**config.mk**
```make
export PLATFORM = asap7
export DESIGN_NAME = ptc_tap_ctrl
export DESIGN_NICKNAME = d
export VERILOG_FILES = /design/src/rtl/ptc_tap_ctrl.sv
export SDC_FILE = /design/constraint.sdc
export NUM_CORES = 1
export LEC_CHECK = 0
export BUFFER_PORTS_ARGS = -buffer_cell BUFx2_ASAP7_75t_R
export CAP_MARGIN = 30
export CORE_UTILIZATION = 30
export CORNER = WC
export CTS_BUF_LIST = BUFx8_ASAP7_75t_R
export CTS_CLUSTER_SIZE = 14
export DETAILED_ROUTE_END_ITERATION = 8
export PLACE_DENSITY = 0.57
export SLEW_MARGIN = 40
export SYNTH_ARGS = -nofsm -noshare
export SYNTH_HDL_FRONTEND = slang
export SYNTH_SLANG_ARGS = --single-unit
```
**constraint.sdc**
```tcl
# times in ps, capacitances in fF
create_clock -name clk -period 730 [get_ports clk]
set_clock_uncertainty 15 [all_clocks]
set_input_delay 109.5 -clock clk [delete_from_list [all_inputs] [get_ports clk]]
set_output_delay 109.5 -clock clk [all_outputs]
set_load 1 [all_outputs]
```
**src/rtl/ptc_tap_ctrl.sv**
```systemverilog
// Tap-select controller for the PTC delay line.
// Filters phase-detector votes, steps a 4-bit tap index, and tracks lock
// from the pattern of direction reversals.
module ptc_tap_ctrl #(
  parameter int FILT_TH  = 4,
  parameter int LOCK_CNT = 8,
  parameter int INIT_Q   = 8,
  parameter int Q_MIN    = 1,
  parameter int Q_MAX    = 15
) (
  input  logic       clk,
  input  logic       rst,
  input  logic       en,
  input  logic       pd_valid,
  input  logic       pd_up,
  input  logic       pd_dn,
  output logic [3:0] Q,
  output logic       step_up,
  output logic       step_dn,
  output logic       locked,
  output logic       sat
);

  localparam int unsigned AW = $clog2(FILT_TH) + 2;
  localparam int unsigned RW = 4;
  localparam logic signed [AW-1:0] TH_P = AW'(FILT_TH);
  localparam logic signed [AW-1:0] TH_N = AW'(-FILT_TH);

  typedef enum logic [1:0] {DIR_NONE, DIR_UP, DIR_DN} dir_t;
  typedef enum logic {ACQ, LOCKED} state_t;

  logic signed [AW-1:0] acc, acc_n, vote, acc_sum;
  logic [3:0]           q_n;
  logic [RW-1:0]        rev_cnt, rev_n;
  dir_t                 last_dir, last_n, dir;
  state_t               state, state_n;
  logic                 up_n, dn_n, sat_n;
  logic                 req_up, req_dn, can_step;

  // Vote filtering, step execution, reversal tracking and lock FSM next-state
  always_comb begin
    acc_n    = acc;
    q_n      = Q;
    rev_n    = rev_cnt;
    last_n   = last_dir;
    state_n  = state;
    sat_n    = sat;
    up_n     = 1'b0;
    dn_n     = 1'b0;
    vote     = '0;
    dir      = DIR_NONE;
    can_step = 1'b0;

    if (pd_valid && pd_up && !pd_dn) vote = AW'(1);
    else if (pd_valid && pd_dn && !pd_up) vote = AW'(-1);

    acc_sum = acc + vote;
    req_up  = (acc_sum == TH_P);
    req_dn  = (acc_sum == TH_N);

    if (en) begin
      acc_n = (req_up || req_dn) ? '0 : acc_sum;
      if (req_up || req_dn) begin
        dir      = req_up ? DIR_UP : DIR_DN;
        can_step = req_up ? (Q < 4'(Q_MAX)) : (Q > 4'(Q_MIN));
        if (can_step) begin
          q_n    = req_up ? Q + 4'd1 : Q - 4'd1;
          up_n   = req_up;
          dn_n   = req_dn;
          sat_n  = 1'b0;
          last_n = dir;
          if (last_dir != DIR_NONE) begin
            if (last_dir != dir) begin
              if (rev_cnt != RW'(LOCK_CNT)) rev_n = rev_cnt + RW'(1);
              if (state == ACQ && rev_n == RW'(LOCK_CNT)) state_n = LOCKED;
            end else begin
              rev_n   = '0;
              state_n = ACQ;
            end
          end
        end else begin
          // Request blocked at a bound: hold Q, flag saturation, drop lock
          sat_n = 1'b1;
          if (state == LOCKED) begin
            state_n = ACQ;
            rev_n   = '0;
          end
        end
      end
    end
  end

  // State and registered outputs
  always_ff @(posedge clk) begin
    if (rst) begin
      acc      <= '0;
      Q        <= 4'(INIT_Q);
      rev_cnt  <= '0;
      last_dir <= DIR_NONE;
      state    <= ACQ;
      locked   <= 1'b0;
      sat      <= 1'b0;
      step_up  <= 1'b0;
      step_dn  <= 1'b0;
    end else begin
      acc      <= acc_n;
      Q        <= q_n;
      rev_cnt  <= rev_n;
      last_dir <= last_n;
      state    <= state_n;
      locked   <= (state_n == LOCKED);
      sat      <= sat_n;
      step_up  <= up_n;
      step_dn  <= dn_n;
    end
  end

endmodule
```
## Word-level counts from Yosys, hierarchy flattened

Cells that the tools add are included.

- $lt $le $gt $ge: 2
- Multiplexer cells: 21
- Reductions and logical operators: 15
- Bitwise gates (word level): 4
- Equal/unequal tests: 7
- Add/subtract/negate cells: 4

Operators with widths:

| operator | count |
|---|---|
| 4-bit two-way mux | 14 |
| 4-bit by 1-bit adder with 4-bit output (second input constant) | 2 |
| 4-bit == test (second input constant) | 2 |
| 4-bit AND reduction | 2 |
| 1-bit two-way mux | 6 |
| 1-bit logical AND | 5 |
| 4-bit adder | 1 |
| 4-bit by 3-bit == test with 1-bit output (second input constant) | 1 |
| 4-bit by 1-bit > comparator with 1-bit output (second input constant) | 1 |
| 4-bit less-than comparator (second input constant) | 1 |
| 4-bit != test (second input constant) | 1 |
| 1-bit NOT | 4 |
| 2-bit nonzero test | 2 |
| 4-bit OR reduction | 1 |
| 4-bit by 1-bit subtractor with 4-bit output (second input constant) | 1 |
| 3-bit by 2-bit != test with 1-bit output (second input constant) | 1 |
| 3-bit AND reduction | 1 |
| 1-bit zero test | 2 |
| 2-bit two-way mux | 1 |
| 2-bit by 1-bit != test with 1-bit output (second input constant) | 1 |
| 2-bit != test | 1 |
| 2-bit AND reduction | 1 |
| 1-bit logical OR | 1 |

- Word-level logic and storage cells: 61
- Bits of input ports: 6
- Output and inout port bits: 8
- Bits in registers: 18

## Longest topological paths before layout

- Depth in word-level cells: 19
- Depth in mapped cells: 16
- Depth with buffers taken out: 12

## Worst setup path before layout

Ideal clock, no wire load.

- Path type: input to register
- Start point: input pd_dn
- End point: register last_dir[0]
- Setup time: 26.8 ps
- Required time: 688.2 ps
- Arrival time: 710.5 ps
- Stages: 16
- Slack: -22.4 ps
- Buffers on the path: 4
- Path through: BUFx4f > XOR2x2 > NAND3x1 > INVx1 > FAx1 > XOR2x1 > OR4x1 > AOI221x1 > OA21x2 > BUFx6f > AOI21x1 > OA21x2 > BUFx6f > NAND2x2 > OA211x2 > BUFx6f

- Word-level cells in the longest chain between the ends: 8
- Elaborated cells between the ends (all ways): 13
- Classes of those cells: add/sub: 1; eq/ne: 2; mux: 4; reduce/logical: 6

Ends and longest elaborated chain:

| what | line | RTL |
|---|---|---|
| start, declared | 16 | `input logic pd_dn,` |
| 1-bit logical AND (2 in series) | 55 | `else if (pd_valid && pd_dn && !pd_up) vote = AW'(-1);` |
| 4-bit two-way mux | 55 |  |
| 4-bit two-way mux * | 54 | `if (pd_valid && pd_up && !pd_dn) vote = AW'(1);` |
| 4-bit adder * | 57 | `acc_sum = acc + vote;` |
| 4-bit == test / 4-bit by 3-bit == test with 1-bit output (equally long branches) | 58, 59 |  |
| 1-bit two-way mux / 1-bit logical OR (equally long branches) | 65, 63 |  |
| 3-bit AND reduction (no source line) | - |  |
| end signal, assigned | 109 | `last_dir <= last_n;` |
| end, declared | 35 | `dir_t last_dir, last_n, dir;` |

Mark *: on every way between the ends. The rest lies on a longest branch, timed or not.
A chain may end at the register's enable or synchronous reset.

## Worst setup path in the final report

- Start point: register acc[0]
- End point: register rev_cnt[2]

- Word-level cells in the longest chain between the ends: 7
- Elaborated cells between the ends (all ways): 13
- Classes of those cells: add/sub: 1; eq/ne: 4; mux: 5; reduce/logical: 3

Ends and longest elaborated chain:

| what | line | RTL |
|---|---|---|
| start, declared | 32 | `logic signed [AW-1:0] acc, acc_n, vote, acc_sum;` |
| start signal, assigned | 106 | `acc <= acc_n;` |
| 4-bit adder * | 57 |  |
| 4-bit == test | 58 | `req_up = (acc_sum == TH_P);` |
| 2-bit two-way mux | 64 | `dir = req_up ? DIR_UP : DIR_DN;` |
| 2-bit != test | 73 | `if (last_dir != dir) begin` |
| 4-bit two-way mux | 73 |  |
| 4-bit two-way mux | 72 | `if (last_dir != DIR_NONE) begin` |
| 4-bit two-way mux | 66 | `if (can_step) begin` |
| end signal, assigned | 108 | `rev_cnt <= rev_n;` |
| end, declared | 34 | `logic [RW-1:0] rev_cnt, rev_n;` |

Mark *: on every way between the ends. The rest lies on a longest branch, timed or not. The select of a mux whose other input is x is not followed.

==> flow_metrics.env <==
export IMPL_slowest_delay_ps=96
export IMPL_period_share_pct=91.13
export IMPL_dpl_hpwl_um=251.7
export IMPL_ys_ff_latch=18
export IMPL_insertedDiodeCount=0
export IMPL_dieArea_sq_um=101.2
export IMPL_fin_nets=177
export IMPL_ff2ff_path_depth=13
export IMPL_overflow=0
export IMPL_r2r_end="rev_cnt[2]"
export IMPL_ff2ff_setup_slack_ps=65
export IMPL_cts_resized=0
export IMPL_clk_latency_ps=63
export IMPL_p_per_area_nw_per_um2=2745
export IMPL_path_class="flop to flop"
export IMPL_power_frac_clock_pct=37.1
export IMPL_final_area_sq_um=22.07
export IMPL_viasPerCell=5.542
export IMPL_grt_pass1_wl_um=551
export IMPL_worstMarginPinSlew_ps=119.6
export IMPL_post_synth_top_area_fraction_pct=26.93
export IMPL_synth_most_common_cell="INVx1"
export IMPL_critPathLaunchType="flop"
export IMPL_holdCritStartpoint="rst"
export IMPL_min_to="rev_cnt[2]"
export IMPL_cts_tree="done"
export IMPL_cts_root_buffer_cell="BUFx8"
export IMPL_htree_num_levels=1
export IMPL_synth_main_ff_cell="DFFHQNx1"
export IMPL_cap_violations=0
export IMPL_dpl_cell_area_sq_um=21.37
export IMPL_cp_common_cell="INVx1"
export IMPL_min_path_type="primary input to flop"
export IMPL_leakagePower_nw=285.4
export IMPL_wl_per_cell_um=1.427
export IMPL_fin_crit_ps=665.3
export IMPL_final_setup_viol_count=0
export IMPL_yosysSeqAreaShare_pct=26.93
export IMPL_clk_path_buf_depth=2
export IMPL_drt_iter0_markers=42
export IMPL_drive_above_1_share_pct=39.05
export IMPL_grt_pass1_vias=1247
export IMPL_end_kind="flop"
export IMPL_cts_sinks=18
export IMPL_swShare_pct=25.41
export IMPL_clk_pin_slew_ps=22
export IMPL_die_y_um=10.06
export IMPL_drc=0
export IMPL_syn_avg_cell_area_sq_um=0.1250
export IMPL_cts_inserted_buffers=3
export IMPL_ys_async_sr_fraction_pct=0
export IMPL_ys_warn_count=1
export IMPL_grt_usage_pct=4.323
export IMPL_status="complete, no violations"
export IMPL_switching_power_w=0.00001540
export IMPL_slew_headroom_pct=62.63
export IMPL_cp_required_ps=757
export IMPL_core_sq_um=62.58
export IMPL_drv_slew=0
export IMPL_ir_drop_v=0.0007606
export IMPL_drt_wl_total_um=324
export IMPL_hold_violations=0
export IMPL_post_place_ws_ps=2.947
export IMPL_postCtsHoldBufs=0
export IMPL_crit_buf_inv=4
export IMPL_path_delay_family="simple AND/OR/NAND/NOR gates"
export IMPL_grt_max_degree=12
export IMPL_synthCells=156
export IMPL_syn_to_final_growth_pct=13.24
export IMPL_share_comb_of_total_power_pct=21.1
export IMPL_rows=29
export IMPL_postCtsSetupRepairBufs=0
export IMPL_crit_chain="INVx1 > NAND3x1 > INVx1 > FAx1 > XOR2x1 > OR4x1 > AOI221x1 > BUFx2 > OA211x2 > AO21x1 > INVx1 > OR5x1 > AOI21x1"
export IMPL_wl_m2_um=145
export IMPL_gp_congestion=0.5216
export IMPL_io_buffer_count=13
export IMPL_total_power_w=0.00006058
export IMPL_worstPathMaxFanout=5
export IMPL_worst_slack_ps=64.75
export IMPL_io_pin_count=14
export IMPL_holdPathStages=2
export IMPL_reg2reg_from="acc[0]"
export IMPL_initial_core_util_pct=31.15
export IMPL_synth_area_sq_um=19.49
export IMPL_fmax_mhz=1503
export IMPL_wl_m3_um=158
export IMPL_synth_nets=163
export IMPL_worst_path_max_delay_cell="DFFHQNx1"
export IMPL_internal_power_w=0.00004490
export IMPL_synthTopCellsByArea="DFFHQNx1 (27%), INVx1 (5.6%), AND3x1 (4.9%), XNOR2x2 (4.9%), AOI21x1 (4.2%)"
export IMPL_synth_commonest_cells="INVx1 (25), DFFHQNx1 (18), AND3x1 (11), NAND2x1 (9)"
export IMPL_pwr_share_seq_pct=41.8
export IMPL_vias=1258
export IMPL_first_pass_iters=3
export IMPL_rsz0062_at_grt="no"
export IMPL_drtAntennaViolNets=0
export IMPL_ys_types=40
export IMPL_wl_m4_um=12
export IMPL_die_w_um=10.06
export IMPL_crit_arrival_ps=693
export IMPL_synth_top_cell_by_area="DFFHQNx1"
-- worst max-delay path by stage --
stage	startpoint	end	slack [ps]	cells after the start
final	acc[0]	rev_cnt[2]	65	13
after detailed placement	pd_up	rev_cnt[2]	3	14
after floorplan	pd_dn	last_dir[0]	-22	16
after global routing	acc[0]	rev_cnt[2]	32	13
after global placement	pd_up	rev_cnt[2]	11	14
after CTS	acc[0]	rev_cnt[2]	62	13
-- cell usage in the layout (no fill, tap or decap), types with 3 or more instances in the layout --
master / instances
NOR2x1: 4
OR4x1: 3
DFFHQNx1: 18
AND3x1: 11
INVx1: 25
BUFx8: 4
OA211x2: 4
BUFx2: 21
OR3x1: 3
AOI21x1: 7
AO31x2: 3
AO21x1: 6
AND2x2: 7
NAND2x1: 9
OA21x2: 7
XNOR2x2: 6
AND5x1: 3
OR2x2: 4
-- layout make-up --
class / instances / area, sq um
Fill cell: 323 / 40.50
Multi-Input combinational cell: 101 / 11.81
Sequential cell: 18 / 5.249
Tap cell: 58 / 1.691
Timing Repair Buffer: 21 / 1.531
Inverter: 25 / 1.094
Clock buffer: 4 / 0.6998
-- power by group through the flow --
stage          Clock [W]  Combinational, W  Sequential (W)
6_report       0.0000225         0.0000128       0.0000253
4_1_cts        0.0000231         0.0000129       0.0000253
5_1_grt        0.0000239         0.0000135       0.0000254
3_3_place_gp           0         0.0000129       0.0000261
2_1_floorplan          0         0.0000119       0.0000258
3_5_place_dp           0         0.0000129       0.0000261
-- sequential cells by signal (all words and copies together), names as in the netlist --
| signal | cells |
|---|---|
| Q | 4 |
| acc | 4 |
| last_dir | 2 |
| rev_cnt | 4 |
| sat | 1 |
| state | 1 |
| step_dn | 1 |
| step_up | 1 |
-- metrics by stage --
stage | TNS (ps) | instances | util (%) | hold WS [ps]
after floorplan | -91.14 | 156 | - | 67.55
after global placement | 0 | 223 | 34.16 | 73.00
after detailed placement | 0 | 223 | 34.16 | 75.01
after CTS | 0 | 227 | 35.27 | 73.84
after global routing | 0 | 227 | 35.27 | 74.20
final | 0 | 227 | 35.27 | 72.41
-- cell families after synthesis --
kind of cell               synth area share [%]
adders and majority gates                 1.047
xor gates and xnor gates                  6.657
DFF                                       26.93
AOI/OAI and AO/OA                         25.95
buffers and inverters                     12.49
and+or+nand+nor                           26.93
-- routing by layer --
layer / vias to the layer above / part of all wire, % / GRT usage, %
M3: 27 / 49 / 8.737
M4: 9 / 3.7 / 1.379
M5: 0 / 2.5 / 1.606
M1: 553 / - / -
M7: - / 0 / 0
M2: 669 / 45 / 9.287
M6: 0 / 0 / 0
-- worst register-to-register path: stages, from the launching register on --
cell and delay [ps]:
DFFHQNx1 96, INVx1 44, NAND3x1 24, INVx1 24
FAx1 42, XOR2x1 50, OR4x1 70, AOI221x1 32
BUFx2 46, OA211x2 42, AO21x1 36, INVx1 26
OR5x1 77, AOI21x1 20
(Power assumes the default switching activity.)
